[src/rtl/ind_mux_ctrl.sv]
// ind_mux_ctrl: multiplexes PRD (transmitter) and PRM (receiver) command
// flags onto one shared LED bank. Each command is stretched by a per-channel
// hold counter. The bank alternates between directions every DWELL_TICKS
// ticks while both are active. ind_prm_prd tells which direction is shown.
// Optional build macro: IND_BLINK_EN makes a channel that is active in both
// directions blink at the tick rate.

// Per-channel hold counter: the command is stretched for HOLD_TICKS ticks
// after it falls.
module ind_hold_cnt #(
  parameter int HOLD_TICKS = 8
) (
  input  logic clk,
  input  logic rst_n,
  input  logic tick_i,
  input  logic cmd_i,
  output logic act_o
);
  localparam logic [3:0] HOLD = 4'(HOLD_TICKS);

  logic [3:0] hold_q, hold_d;

  // Reload while commanded, which includes a tick that coincides with a
  // rising command. Count down on ticks otherwise, stopping at 0.
  always_comb begin
    hold_d = hold_q;
    if (cmd_i)                          hold_d = HOLD;
    else if (tick_i && hold_q != 4'd0)  hold_d = hold_q - 4'd1;
  end

  // Hold counter state
  always_ff @(posedge clk or negedge rst_n) begin
    if (!rst_n) hold_q <= 4'd0;
    else        hold_q <= hold_d;
  end

  assign act_o = cmd_i | (hold_q != 4'd0);
endmodule

module ind_mux_ctrl #(
  parameter int WIDTH       = 8,
  parameter int HOLD_TICKS  = 8,
  parameter int DWELL_TICKS = 4
) (
  input  logic             clk,
  input  logic             rst_n,
  input  logic             tick_in,
  input  logic [WIDTH-1:0] prd_cmd,
  input  logic [WIDTH-1:0] prm_cmd,
  output logic [WIDTH-1:0] led,
  output logic             ind_prm_prd
);
  localparam logic [1:0] S_IDLE = 2'd0;
  localparam logic [1:0] S_PRD  = 2'd1;
  localparam logic [1:0] S_PRM  = 2'd2;
  localparam logic [3:0] DWELL_LAST = 4'(DWELL_TICKS - 1);

  logic             tick_in_q, tick;
  logic [WIDTH-1:0] prd_act, prm_act, blink_mask;
  logic             prd_any, prm_any;
  logic [1:0]       state_q, state_d;
  logic [3:0]       dwell_q, dwell_d;
  logic [WIDTH-1:0] led_q, led_d;
  logic             ind_q, ind_d;

  // Tick edge detect: one clk pulse per rising edge of the divider tap
  always_ff @(posedge clk or negedge rst_n) begin
    if (!rst_n) tick_in_q <= 1'b0;
    else        tick_in_q <= tick_in;
  end
  assign tick = tick_in & ~tick_in_q;

  ind_hold_cnt #(.HOLD_TICKS(HOLD_TICKS)) u_prd [WIDTH-1:0] (
    .clk(clk), .rst_n(rst_n), .tick_i(tick), .cmd_i(prd_cmd), .act_o(prd_act));
  ind_hold_cnt #(.HOLD_TICKS(HOLD_TICKS)) u_prm [WIDTH-1:0] (
    .clk(clk), .rst_n(rst_n), .tick_i(tick), .cmd_i(prm_cmd), .act_o(prm_act));

  assign prd_any = |prd_act;
  assign prm_any = |prm_act;

`ifdef IND_BLINK_EN
  logic phase_q;

  // Blink phase flips on every tick
  always_ff @(posedge clk or negedge rst_n) begin
    if (!rst_n)    phase_q <= 1'b0;
    else if (tick) phase_q <= ~phase_q;
  end
  // Channels active in both directions are gated by the phase
  assign blink_mask = ~(prd_act & prm_act) | {WIDTH{phase_q}};
`else
  assign blink_mask = '1;
`endif

  // Direction arbitration. PRD wins ties from IDLE. A direction leaves
  // early as soon as it has nothing left to show. At the end of a dwell it
  // hands over only if the other side has something to show.
  always_comb begin
    state_d = state_q;
    dwell_d = dwell_q;
    case (state_q)
      S_IDLE: begin
        dwell_d = 4'd0;
        if (prd_any)      state_d = S_PRD;
        else if (prm_any) state_d = S_PRM;
      end
      S_PRD: begin
        if (!prd_any) begin
          state_d = prm_any ? S_PRM : S_IDLE;
          dwell_d = 4'd0;
        end else if (tick) begin
          if (dwell_q == DWELL_LAST) begin
            dwell_d = 4'd0;
            if (prm_any) state_d = S_PRM;
          end else begin
            dwell_d = dwell_q + 4'd1;
          end
        end
      end
      S_PRM: begin
        if (!prm_any) begin
          state_d = prd_any ? S_PRD : S_IDLE;
          dwell_d = 4'd0;
        end else if (tick) begin
          if (dwell_q == DWELL_LAST) begin
            dwell_d = 4'd0;
            if (prd_any) state_d = S_PRD;
          end else begin
            dwell_d = dwell_q + 4'd1;
          end
        end
      end
      default: begin
        state_d = S_IDLE;
        dwell_d = 4'd0;
      end
    endcase
  end

  // Output selection from the current state. ind holds its value in IDLE.
  always_comb begin
    led_d = '0;
    ind_d = ind_q;
    case (state_q)
      S_PRD:   begin led_d = prd_act & blink_mask; ind_d = 1'b1; end
      S_PRM:   begin led_d = prm_act & blink_mask; ind_d = 1'b0; end
      default: led_d = '0;
    endcase
  end

  // FSM and output registers
  always_ff @(posedge clk or negedge rst_n) begin
    if (!rst_n) begin
      state_q <= S_IDLE;
      dwell_q <= 4'd0;
      led_q   <= '0;
      ind_q   <= 1'b0;
    end else begin
      state_q <= state_d;
      dwell_q <= dwell_d;
      led_q   <= led_d;
      ind_q   <= ind_d;
    end
  end

  assign led         = led_q;
  assign ind_prm_prd = ind_q;
endmodule

[config.mk]
export PLATFORM = ihp-sg13g2
export DESIGN_NAME = ind_mux_ctrl
export DESIGN_NICKNAME = d
export VERILOG_FILES = /design/src/rtl/ind_mux_ctrl.sv
export SDC_FILE = /design/constraint.sdc
export NUM_CORES = 1
export LEC_CHECK = 0
export ABC_AREA = 1
export CORE_ASPECT_RATIO = 0.7
export CORE_MARGIN = 25
export CORE_UTILIZATION = 30
export CTS_CLUSTER_DIAMETER = 100
export DETAILED_ROUTE_END_ITERATION = 12
export DONT_BUFFER_PORTS = 1
export SLEW_MARGIN = 5
export SYNTH_ARGS = -nofsm -noshare
export SYNTH_HDL_FRONTEND = slang
export SYNTH_SLANG_ARGS = --single-unit
[constraint.sdc]
create_clock -name clk -period 1.7 [get_ports clk]
set_input_delay 0.17 -clock clk [delete_from_list [all_inputs] [get_ports clk]]
set_output_delay 0.17 -clock clk [all_outputs]
set_load 0.01 [all_outputs]
# Word level (Yosys, flattened, before mapping)
# Cells that the tools add are included.
dict set report totals {
  ff_bits 80
  inputBits 19
  output_inout_bits 9
  elab_cells 168
}
dict set report classes {
  n_addsub 17
  n_eq_ne 8
  muxes 51
  n_bitwise 18
  reduce_logical 53
}
# operator count
set ops {}
lappend ops {{$mux 4} 36}
lappend ops {{$reduce_bool 4->1} 16}
lappend ops {{$sub 4x1->4 const B} 16}
lappend ops {{$reduce_bool 2->1} 17}
lappend ops {{$mux 2} 10}
lappend ops {{$logic_and 1x1->1} 16}
lappend ops {{$or 1x1->1} 16}
lappend ops {{$pmux 8 s2} 1}
lappend ops {{$reduce_or 8->1} 2}
lappend ops {{$ne 3x3->1 const B} 3}
lappend ops {{$pmux 4 s2} 1}
lappend ops {{$ne 3x2->1 const B} 2}
lappend ops {{$pmux 2 s3} 1}
lappend ops {{$reduce_and 5->1} 1}
lappend ops {{$add 4x1->4 const B} 1}
lappend ops {{$eq 4x2->1 const B} 1}
lappend ops {{$eq 2x1->1 const B} 1}
lappend ops {{$eq 2x2->1 const B} 1}
lappend ops {{$logic_not 2->1} 1}
lappend ops {{$pmux 1 s2} 1}
lappend ops {{$and 1x1->1} 1}
lappend ops {{$mux 1} 1}
lappend ops {{$not 1->1} 1}

# Depth between registers and ports, before layout
# Gate-level depths: netlist of the first run.
dict set report logic_depth {
  ltp_word 8
  depth_mapped 13
  depth_no_buf 13
}

# Cells and area by module
# Synthesis of the first run repeated with hierarchy kept, for this count alone.
dict set report unflattened {
  cells_unflattened 531
  area_unflattened_um2 7754.7
}
# module instances cells_per_inst area_per_inst_um2 seq_area_each_um2
set by_module_without_submodules {}
lappend by_module_without_submodules {ind_hold_cnt 16 27 395.5 196.0}
lappend by_module_without_submodules {ind_mux_ctrl 1 99 1426.1 783.8}

# Worst setup path after synthesis of the first run
# No wires, ideal clock.
dict set report synth_path {
  kind {flip-flop to flip-flop}
  from {reg u_prd[2].hold_q[0]}
  to {reg state_q[0]}
  setup_time_ns 0.118
  arrival_ns 0.853
  required_time_ns 1.582
  path_slack_ns 0.730
  path_stages_with_launch 12
  n_path_buf 0
  synth_period_minus_slack_ns 0.970
  cell_sequence {dfrbpq_1 nor2_2 nand3_1 nor2_2 nand2_2 nor2_2 nand2_2 nand2_2 nand2_2 nand2_2 nand2_1 nand2_1}
}
dict set report synth_via {
  elab_chain_cells 6
  word_cells_on_any_way 12
  cone_classes {eq/ne (3); mux (5); bitwise (1); reduce/logical (3)}
}
# item line_no
set synth_lines {}
lappend synth_lines {{from (decl)} 21} ;# logic [3:0] hold_q, hold_d;
lappend synth_lines {{from (signal assigned)} 34} ;# else hold_q <= hold_d;
lappend synth_lines {{$reduce_bool 4->1 (*)} 37} ;# assign act_o = cmd_i | (hold_q != 4'd0);
lappend synth_lines {{$or 1x1->1 (*)} 37}
lappend synth_lines {{$reduce_or 8->1 (*)} 78} ;# assign prd_any = |prd_act;
lappend synth_lines {{$mux 1} 122} ;# state_d = prd_any ? S_PRD : S_IDLE;
lappend synth_lines {{$mux 2} 121} ;# if (!prm_any) begin
lappend synth_lines {{$pmux 2 s3} 101} ;# case (state_q)
lappend synth_lines {{to (signal assigned)} 159} ;# state_q <= state_d;
lappend synth_lines {{to (decl)} 61} ;# logic [1:0] state_q, state_d;
# Mark *: on every way between the ends. The rest lies on a longest branch, timed or not.
# A chain may end at the register's enable or synchronous reset.

# Final worst setup path of the first run
dict set report layout_path {
  from {reg tick_in_q}
  to {reg u_prm[3].hold_q[2]}
}
dict set report layout_via {
  elab_chain_cells 4
}
# item line_no
set layout_lines {}
lappend layout_lines {{from (decl)} 58} ;# logic tick_in_q, tick;
lappend layout_lines {{from (signal assigned)} 69} ;# else tick_in_q <= tick_in;
lappend layout_lines {{$not 1->1} 71} ;# assign tick = tick_in & ~tick_in_q;
lappend layout_lines {{$and 1x1->1} 71}
lappend layout_lines {{$logic_and 1x1->1} 28} ;# else if (tick_i && hold_q != 4'd0) hold_d = hold_q - 4'd1;
lappend layout_lines {{$reduce_bool 2->1 (no line)} -}
lappend layout_lines {{to (signal assigned)} 34}
lappend layout_lines {{to (decl)} 21}
# Every way passes these cells.

==> results of run 1 <==
worst max-delay path, cell delays in order, from the launching register on:
cell,delay [ps]
sg13g2_dfrbpq_1,170
sg13g2_nor2b_2,170
sg13g2_inv_2,140
sg13g2_buf_2,160
sg13g2_nor3_1,110
sg13g2_inv_1,70
sg13g2_nor2_1,120
sg13g2_o21ai_1,80
sg13g2_a21oi_1,60
worst max path at each step:
stage               depth (start not counted)  slack (ps)                  to
floorplan                                  11         730          state_q[0]
global placement                            8         500  u_prm[3].hold_q[2]
detailed placement                          7         420  u_prm[7].hold_q[2]
CTS                                         7         460  u_prm[7].hold_q[2]
global route                                8         330  u_prm[3].hold_q[2]
finish                                      8         480  u_prm[3].hold_q[2]
Yosys cell counts, types with 7 or more instances:
master / number
sg13g2_dfrbpq_1: 80
sg13g2_inv_1: 72
sg13g2_nand2_1: 56
sg13g2_nor2_1: 45
sg13g2_a21oi_1: 39
sg13g2_o21ai_1: 38
sg13g2_nand3_1: 27
sg13g2_nor2_2: 25
sg13g2_nand2_2: 12
sg13g2_nand4_1: 11
sg13g2_nor3_1: 10
sg13g2_xnor2_1: 10
sg13g2_nor4_1: 9
sg13g2_xor2_1: 9
sg13g2_nand2b_1: 7
cell families (layout without fill, tap and decap cells):
logic type | after synthesis | after routing | synth area share
xor gates and xnor gates | 19 | 19 | 0.03810
and+or+nand+nor | 210 | 210 | 0.2526
AOI/OAI and AO/OA | 79 | 79 | 0.09974
DFF | 80 | 80 | 0.5414
buffers and inverters | 83 | 120 | 0.06817
final cells by class:
type	instances	area (um^2)
fill	1449	14780
sequential	80	3919
multi-input combinational	308	2827
inverter	79	446.3
clock buffer	17	749.3
timing repair buffer	24	330.2
per-stage QoR:
step,std cells,hold WS [ps]
2_1_floorplan,471,202.2
3_3_place_gp,474,202.8
3_5_place_dp,474,203.1
4_1_cts,506,2.247
5_1_grt,508,3.236
6_report,508,-9.738
registers in the layout, indices dropped and copies added (netlist names):
| name | count |
|---|---|
| tick_in_q | 1 |
| dwell_q | 4 |
| u_prm.hold_q | 32 |
| ind_prm_prd | 1 |
| u_prd.hold_q | 32 |
| state_q | 2 |
| led | 8 |
metal layers:
metal | vias to the layer above | routed length [um] | global-route usage | share of wire
Metal4 | 0 | 102 | 0 | 0.0085
Metal3 | 34 | 5478 | 0.06599 | 0.46
Metal5 | - | 0 | 0 | 0
Metal1 | 1653 | - | - | -
Metal2 | 1401 | 6458 | 0.09697 | 0.54
report_power, final:
| part | switching, mW | internal [mW] |
|---|---|---|
| registers | 0.144 | 2.89 |
| logic | 0.341 | 0.228 |
| clock network | 0.592 | 1.41 |
==> parameters.txt, run 1 <==
Parameter                              Value

GRT
  Initial antenna violation count ... 0
  Grt total ovfl ... 0
  Global-route wire length before repair ... 19.40 mm
  Total Routing Usage GR ... 0.03986
  Pin count of the biggest net entering global routing ... 81
  Number of global-route vias before repair ... 3208

Timing
  Final Cycle Share ... 0.7157
  Slew of the pin with the lowest slew margin ... 264.7 ps
  Worst slack on hold paths ... -9.738 ps
  Slew Limit Headroom ... 0.8944
  RSZ-0062 raised after global routing ... no
  Setup violators final ... 0
  Post-route minimum period ... 1217 ps
  Final number of hold-violating endpoints ... 5
  Final Worst Setup Slack ... 483.3 ps
  Final Max Tran Viols ... 0
  Setup Skew ... 16.07 ps
  Highest clock rate ... 0.8219 GHz
  Setup Total Neg Slack ... 0 ps
  Max-fanout violation count ... 1

Critical path
  Max Fanout on Critical Path ... 8
  Startpoint-to-endpoint class of the critical path ... register to register
  Worst r2r path cells ... 8
  Crit Reg-Reg Endpoint ... u_prm[3].hold_q[2]
  Kind of start point of the critical path ... register
  Req. time, crit path ... 1860 ps
  Crit path capture type ... register
  Slack of the worst reg-to-reg path ... 480 ps
  Launching point of the worst reg2reg path ... tick_in_q
  Data arrival time of the worst path ... 1380 ps
  First element of the critical path ... tick_in_q

Synthesis
  Ys flop type ... sg13g2_dfrbpq_1
  Warnings from Yosys ... 1
  Synthesized flop and latch total ... 80
  Synth area leaders ... sg13g2_dfrbpq_1, sg13g2_nand2_1, sg13g2_inv_1
  Post-Synthesis Mean Instance Area ... 15.37 um^2
  Register area share after synthesis ... 0.5414
  Largest area contributor in the synthesized netlist ... sg13g2_dfrbpq_1
  Number of unique standard cell types used by synthesis ... 25
  Netlist area before placement ... 7239 um^2
  Share of the synthesized area in the top cell type ... 0.5414
  Number of nets in the synthesized netlist ... 490
  Synthesized instance count ... 471

Cells and area
  Commonest cells after routing, fill and taps aside ... sg13g2_dfrbpq_1, sg13g2_inv_1, sg13g2_nand2_1
  Summed area of non-filler cells in the final layout ... 8272 um^2
  Share of the core filled with cells in the final layout ... 0.3588
  Area Overhead vs Synth ... 14.26%
  Antenna cells ... 0
  Leading cell type in the layout, fill and taps excluded ... sg13g2_dfrbpq_1
  Ratio of cells with drive above 1 in the final layout ... 0.1240
  Number of nets in the final layout ... 529

Route
  Number of nets still failing antenna checks after routing ... 0
  Post-route DRC ... 0
  Total iterations of the first detailed-routing run ... 4
  Via Count ... 3088
  Via-to-Cell Ratio ... 6.079
  Total length of routed wires ... 12.04 mm
  Wire length per cell ... 23.70 um
  Iteration-0 DRC Markers ... 149

Pwr
  PwrDens ... 676.6 nW/um^2
  PnR Total Power ... 5.597 mW
  Maximum resistive drop on vdd ... 17.51 mV
  Static leakage ... 972.6 nW

Floorplanning
  DIE AREA ... 42410 um^2
  Standard cell core area ... 23050 um^2
  Num rows ... 33
  Chip Width ... 235.7 um
  Initial cell density of the core ... 0.3140
  Top Ports ... 28
  Well Taps ... 0
  Height of the die ... 180.0 um

Clocking
  Sink count of the clock tree ... 80
  Buffer levels on the longest clock path ... 2
  Clock buffers created by TritonCTS ... 17
  Clock Pin Slew Worst Setup and Hold Paths ... 30 ps
  Postcts setup bufs ... 0
  CTS tree ... done
  Cts hold-fix bufs ... 15
  Clock root buffer ... sg13g2_buf_8
  Clock insertion delay at the later pin of the skew report ... 300 ps
  Count of instances resized after the clock tree is built ... 0
  CTS H-tree lvls ... 4

Place
  Pre-CTS setup slack ... 418.5 ps
  Quantity of I/O buffers inserted on ports ... 0
  Routability congestion estimate ... 0.4658
  Hpwl dp ... 8.820 mm
  DP Area ... 7245 um^2

Run status
  Violations in the final reports ... negative hold slack, max-fanout violations
  Status ... complete, but fails checks

Run
  Number of max-capacitance violations reported ... 0

Hold path
  Hold WC Path Type ... input pin to async pin
(Power assumes the default switching activity.)
==> run 2: changes to the inputs <==
==> constraint.sdc (replaced) <==
create_clock -name clk -period 1.2 [get_ports clk]
set_input_delay 0.12 -clock clk [delete_from_list [all_inputs] [get_ports clk]]
set_output_delay 0.12 -clock clk [all_outputs]
set_load 0.01 [all_outputs]
==> run 2 against run 1 <==
Worst hold slack improved by 16 ps. Largest cell class unchanged. Sequential power increased by 42%. Cell count increased by 7.1%. Flip-flop and latch count unchanged. Non-clock buffer count increased by 36. The flow finishes with violations (max-fanout violations). Setup slack got worse by 420 ps. Largest power group unchanged. Register-to-register slack got worse by 420 ps.
==> parameters.txt, run 2 (synthesized netlist as in run 1, its figures left out) <==
Parameter                              Value

Timing
  RSZ-0062 raised after global routing ... yes
  Final Max Tran Viols ... 0
  Setup violators final ... 0
  Slew Limit Headroom ... 0.7707
  Highest clock rate ... 0.8836 GHz
  Post-route minimum period ... 1132 ps
  Setup Skew ... 4.979 ps
  Max-fanout violation count ... 3
  Final number of hold-violating endpoints ... 0
  Final Worst Setup Slack ... 68.21 ps
  Final Cycle Share ... 0.9432
  Slew of the pin with the lowest slew margin ... 574.9 ps

GRT
  Initial antenna violation count ... 0
  Number of global-route vias before repair ... 3303
  Pin count of the biggest net entering global routing ... 60
  Grt total ovfl ... 0
  Total Routing Usage GR ... 0.04073
  Global-route wire length before repair ... 19.74 mm

Route
  Metal2 WL ... 6.662 mm
  DR WL Metal3 ... 5.866 mm
  Number of nets still failing antenna checks after routing ... 0
  Highest signal layer in the routed design ... Metal4
  Wire length per cell ... 23.18 um
  Iteration-0 DRC Markers ... 101
  Total length of routed wires ... 12.61 mm
  Post-route DRC ... 0
  Total iterations of the first detailed-routing run ... 4
  Via Count ... 3217
  Metal4 Routed Length ... 78 um
  Via-to-Cell Ratio ... 5.914

Floorplanning
  DIE AREA ... 42410 um^2
  Top Ports ... 28
  Chip Width ... 235.7 um
  Initial cell density of the core ... 0.3140
  Num rows ... 33
  Height of the die ... 180.0 um
  Standard cell core area ... 23050 um^2
  Well Taps ... 0

Pwr
  Internal power ... 6.457 mW
  Static leakage ... 950.7 nW
  Clock share of power ... 0.351
  Share of total power in sequential cells ... 0.535
  Part of the total power dissipated in combinational logic ... 0.113
  PnR Total Power ... 8.032 mW
  Switching power ... 1.574 mW
  Maximum resistive drop on vdd ... 13.85 mV
  Switching Share ... 0.1960
  PwrDens ... 923.6 nW/um^2

Run
  Number of max-capacitance violations reported ... 0

Cells and area
  Fin cells ... 544
  Fill cells ... 1438
  Summed area of non-filler cells in the final layout ... 8696 um^2
  Antenna cells ... 0
  Number of nets in the final layout ... 565
  Commonest cells after routing, fill and taps aside ... sg13g2_inv_1, sg13g2_dfrbpq_1, sg13g2_nand2_1
  Area Overhead vs Synth ... 20.13%
  Ratio of cells with drive above 1 in the final layout ... 0.1618

Clocking
  Buffer levels on the longest clock path ... 2
  CTS tree ... done
  Sink count of the clock tree ... 80
  Clock buffers created by TritonCTS ... 17
  CTS H-tree lvls ... 4
  Clock Pin Slew Worst Setup and Hold Paths ... 30 ps
  Clock insertion delay at the later pin of the skew report ... 290 ps
  Clock root buffer ... sg13g2_buf_8

Place
  Quantity of I/O buffers inserted on ports ... 0
  Routability congestion estimate ... 0.4643
  Number of placed cells counting well taps ... 482
  Pre-CTS setup slack ... 56.79 ps
  Hpwl dp ... 8.863 mm
  DP Area ... 7343 um^2

Critical path
  Crit path capture type ... register
  Kind of start point of the critical path ... register
  Req. time, crit path ... 1380 ps
  Startpoint-to-endpoint class of the critical path ... register to register
  Max Fanout on Critical Path ... 4
  Data arrival time of the worst path ... 1310 ps

Run status
  Status ... complete, but fails checks
  Violations in the final reports ... max-fanout violations

Hold path
  Hold WC Path Type ... input pin to register
## run 2: cell count changes in the layout (fill, tap and decap cells not counted), sizes merged
cell,previous run,this run
buf,24,56
dlygate4sd3,17,21
## run 2: power by group through the flow
stage / clock network [mW] / logic, mW / registers (mW)
2_1_floorplan: 0 / 0.608 / 4.26
5_1_grt: 2.96 / 1.04 / 4.34
3_3_place_gp: 0 / 0.782 / 4.33
6_report: 2.82 / 0.911 / 4.30
3_5_place_dp: 0 / 0.796 / 4.33
4_1_cts: 2.87 / 0.863 / 4.30
## run 2: final cells by class
| class | count | area [um^2] | share of cell area |
|---|---|---|---|
| sequential | 80 | 3935 | 0.4525 |
| timing repair buffer | 60 | 714.9 | 0.08220 |
| inverter | 79 | 448.2 | 0.05153 |
| clock buffer | 17 | 749.3 | 0.08617 |
| multi-input combinational | 308 | 2849 | 0.3276 |
## run 2: path summary, 6_finish.rpt
check	from	end	slack (ps)	depth (start not counted)
setup / recovery	u_prm[6].hold_q[0]	state_q[0]	70	11
hold / removal	prm_cmd[5]	led[5]	6	2
setup reg to reg	u_prm[6].hold_q[0]	state_q[0]	70	11
hold reg to reg	u_prm[1].hold_q[2]	u_prm[1].hold_q[2]	290	1
max in group asynchronous	rst_n	state_q[1]	340	1
min in group asynchronous	rst_n	led[5]	40	1
## run 2: metrics by stage
stage | hold WS, ps | setup TNS [ps] | util
final | 6.454 | 0 | 0.3773
after global routing | 7.735 | -55.06 | 0.3773
after CTS | 4.550 | 0 | 0.3652
after detailed placement | 152.9 | 0 | 0.3185
after global placement | 152.8 | 0 | 0.3185
after floorplan | 152.2 | 0 | -
## run 2: worst max-delay path, cell delays in order, from the launching register on
cell,delay [ps]
sg13g2_dfrbpq_2,190
sg13g2_nor2_2,80
sg13g2_nand3_1,130
sg13g2_nor2b_1,120
sg13g2_nand2_1,90
sg13g2_nor2_2,80
sg13g2_nand2_2,60
sg13g2_nand2_2,40
sg13g2_nand2_2,80
sg13g2_nand2_2,40
sg13g2_nand2_1,60
sg13g2_nand2_1,40
## run 2: metal layers
layer / vias up / global-route usage
Metal1: 1729 / -
Metal4: 0 / 0
Metal5: - / 0
Metal3: 22 / 0.07044
Metal2: 1466 / 0.09517
## run 2: timing repair
action,CTS,global route
hold buffers,20,2
setup buffers,0,20
endpoints found under the setup margin,0,7
resized for setup,0,17
endpoints found under the hold margin,86,37
==> run 3: changes to the inputs <==
--- a/config.mk
+++ b/config.mk
@@ -5,7 +5,6 @@
 export SDC_FILE = /design/constraint.sdc
 export NUM_CORES = 1
 export LEC_CHECK = 0
-export ABC_AREA = 1
 export CORE_ASPECT_RATIO = 0.7
 export CORE_MARGIN = 25
 export CORE_UTILIZATION = 30
@@ -15,4 +14,5 @@
 export SLEW_MARGIN = 5
 export SYNTH_ARGS = -nofsm -noshare
 export SYNTH_HDL_FRONTEND = slang
+export SYNTH_HIERARCHICAL = 1
 export SYNTH_SLANG_ARGS = --single-unit
==> run 3 against run 2 <==
The flow finishes with violations (negative hold slack, max-fanout violations). Fmax fell by 2.5%. Via count rose by 0.56%. Clock skew grew 6.2 ps. Highest routed layer is now Metal5.
==> parameters.txt, run 3 <==
Parameter                              Value

Timing
  Worst slack on hold paths ... -56.03 ps
  Highest clock rate ... 0.8615 GHz
  Setup violators final ... 0
  Max-fanout violation count ... 1
  RSZ-0062 raised after global routing ... yes
  Slew Limit Headroom ... 0.8971
  Final number of hold-violating endpoints ... 51
  Post-route minimum period ... 1161 ps
  Setup Skew ... 11.16 ps
  Final Cycle Share ... 0.9673
  Slew of the pin with the lowest slew margin ... 258.0 ps
  Final Max Tran Viols ... 0
  Final Worst Setup Slack ... 39.27 ps
  Setup Total Neg Slack ... 0 ps

Floorplanning
  Standard cell core area ... 22810 um^2
  Well Taps ... 0
  Height of the die ... 178.5 um
  Num rows ... 33
  Initial cell density of the core ... 0.3100
  Top Ports ... 28
  Chip Width ... 233.5 um
  DIE AREA ... 41670 um^2

Route
  Wire length per cell ... 25.98 um
  Iteration-0 DRC Markers ... 176
  Via Count ... 3235
  Metal4 Routed Length ... 141 um
  Total iterations of the first detailed-routing run ... 4
  DR WL Metal3 ... 6.337 mm
  Metal2 WL ... 7.026 mm
  Total length of routed wires ... 13.51 mm
  Via-to-Cell Ratio ... 6.221
  Number of nets still failing antenna checks after routing ... 0
  Post-route DRC ... 0

Synthesis
  Register area share after synthesis ... 0.5542
  Ys flop type ... sg13g2_dfrbpq_1
  Netlist area before placement ... 7073 um^2
  Warnings from Yosys ... 19
  Post-Synthesis Mean Instance Area ... 17.42 um^2
  Largest area contributor in the synthesized netlist ... sg13g2_dfrbpq_1
  Leading cell type by number of instances after synthesis ... sg13g2_dfrbpq_1
  Most frequent cells after synthesis ... sg13g2_dfrbpq_1, sg13g2_nor2_1, sg13g2_nand2b_1, sg13g2_and2_1, sg13g2_nand2_1
  Share of the synthesized area in the top cell type ... 0.5542
  Synthesized instance count ... 406
  Synth area leaders ... sg13g2_dfrbpq_1, sg13g2_nand2b_1, sg13g2_nor2_1
  Synthesized flop and latch total ... 80
  Number of nets in the synthesized netlist ... 425
  Number of unique standard cell types used by synthesis ... 25

Critical path
  Data arrival time of the worst path ... 1320 ps
  Kind of start point of the critical path ... register
  Req. time, crit path ... 1360 ps
  Max Fanout on Critical Path ... 3
  Slowest stage cell on the critical path ... sg13g2_dfrbpq_2
  Slack of the worst reg-to-reg path ... 40 ps
  Maximum single-stage delay on the critical path ... 190 ps
  Launching point of the worst reg2reg path ... u_prm[4]/hold_q[1]
  Crit path capture type ... register
  Crit Reg-Reg Endpoint ... state_q[0]
  Crit-path cells ... nor2_2, and2_1, nand2b_1, nor4_2, nand2_2, a21o_1, a221oi_1
  Worst r2r path cells ... 7
  Startpoint-to-endpoint class of the critical path ... register to register
  Kind of cell adding the most delay to the critical path ... simple AND/OR/NAND/NOR gates
  Worst path bufs/invs ... 0

Clocking
  Clock Pin Slew Worst Setup and Hold Paths ... 30 ps
  Clock buffers created by TritonCTS ... 17
  Buffer levels on the longest clock path ... 2
  CTS H-tree lvls ... 4
  Clock root buffer ... sg13g2_buf_8
  Clock insertion delay at the later pin of the skew report ... 300 ps
  CTS tree ... done
  Sink count of the clock tree ... 80

Cells and area
  Antenna cells ... 0
  Leading cell type in the layout, fill and taps excluded ... sg13g2_dfrbpq_1
  Commonest cells after routing, fill and taps aside ... sg13g2_dfrbpq_1, sg13g2_buf_1, sg13g2_nor2_1
  Area Overhead vs Synth ... 26.04%
  Fill cells ... 1410
  Number of nets in the final layout ... 541
  Ratio of cells with drive above 1 in the final layout ... 0.1577
  Footprint of the flip-flops and latches ... 3930 um^2
  Total area of multi-input combinational cells ... 3190 um^2
  Fin cells ... 520

GRT
  Number of global-route vias before repair ... 3401
  Initial antenna violation count ... 0
  Pin count of the biggest net entering global routing ... 61
  Grt total ovfl ... 0
  Total Routing Usage GR ... 0.04484
  Global-route wire length before repair ... 21.48 mm

Run status
  Status ... complete, but fails checks
  Violations in the final reports ... negative hold slack, max-fanout violations

Place
  Hpwl dp ... 8.899 mm
  Routability congestion estimate ... 0.4765
  Number of placed cells counting well taps ... 456
  Quantity of I/O buffers inserted on ports ... 0
  Pre-CTS setup slack ... -108.0 ps

Pwr
  Maximum resistive drop on vdd ... 9.926 mV
  PwrDens ... 866.6 nW/um^2
  PnR Total Power ... 7.725 mW
  Static leakage ... 927.1 nW

Hold path
  Hold WC Path Type ... input pin to async pin

Run
  Number of max-capacitance violations reported ... 0
run 3: worst reg2reg max path, stage delays in order (launching register included):
cell and delay (ps):
sg13g2_dfrbpq_2 190, sg13g2_nor2_2 60, sg13g2_and2_1 110, sg13g2_nand2b_1 120, sg13g2_nor4_2 190, sg13g2_nand2_2 110, sg13g2_a21o_1 120, sg13g2_a221oi_1 120
run 3: layer usage:
metal   track usage  vias to the layer above  part of all wire
Metal1            -                     1689                 -
Metal2       0.1075                     1504              0.52
Metal3      0.07542                       40              0.47
Metal4            0                        2             0.010
Metal5            0                        -           0.00030
run 3: cells by family after synthesis:
| logic type | after synthesis | share of synthesized area |
|---|---|---|
| AOI/OAI and AO/OA | 62 | 0.09615 |
| xor gates and xnor gates | 19 | 0.03900 |
| buffers and inverters | 13 | 0.01052 |
| muxes | 2 | 0.005388 |
| and+or+nand+nor | 230 | 0.2948 |
| DFF | 80 | 0.5542 |
run 3: per-stage QoR:
step	hold slack, ps	util	area, um^2
after floorplan	152.2	-	7073
after global placement	153.7	0.3280	7483
after detailed placement	153.4	0.3280	7483
after CTS	7.580	0.3813	8698
after global routing	5.151	0.3908	8914
final	-56.03	0.3908	8914
run 3: repair_timing:
item / 4_1_cts / 5_1_grt
gates resized for setup: 5 / 21
hold endpoints to repair: 77 / 3
setup endpoints to repair: 5 / 7
pin swaps: 2 / 15
hold buffers: 22 / 2
cloned: 0 / 0
setup buffers: 9 / 12
run 3: power by group:
group          internal (mW)  switching (mW)  total (mW)
combinational          0.378           0.378       0.756
clock                   1.99           0.855        2.85
sequential              3.95           0.168        4.12
run 3: layout make-up:
cell class / instances / share of cell area
Inverter: 11 / 0.006717
Clock buffer: 17 / 0.08406
Sequential cell: 80 / 0.4409
Multi-Input combinational cell: 313 / 0.3578
Timing Repair Buffer: 99 / 0.1105
run 3: how the worst max path moves through the flow:
stage,startpoint,endpoint,slack [ps],cells past startpoint
2_1_floorplan,tick_in_q,state_q[0],-430,4
6_report,u_prm[4]/hold_q[1],state_q[0],40,7
5_1_grt,u_prd[5]/hold_q[0],dwell_q[2],-60,8
3_5_place_dp,u_prm[5]/hold_q[2],dwell_q[3],-110,7
3_3_place_gp,u_prm[6]/hold_q[2],state_q[0],-20,7
4_1_cts,u_prd[4]/hold_q[0],dwell_q[3],5,8
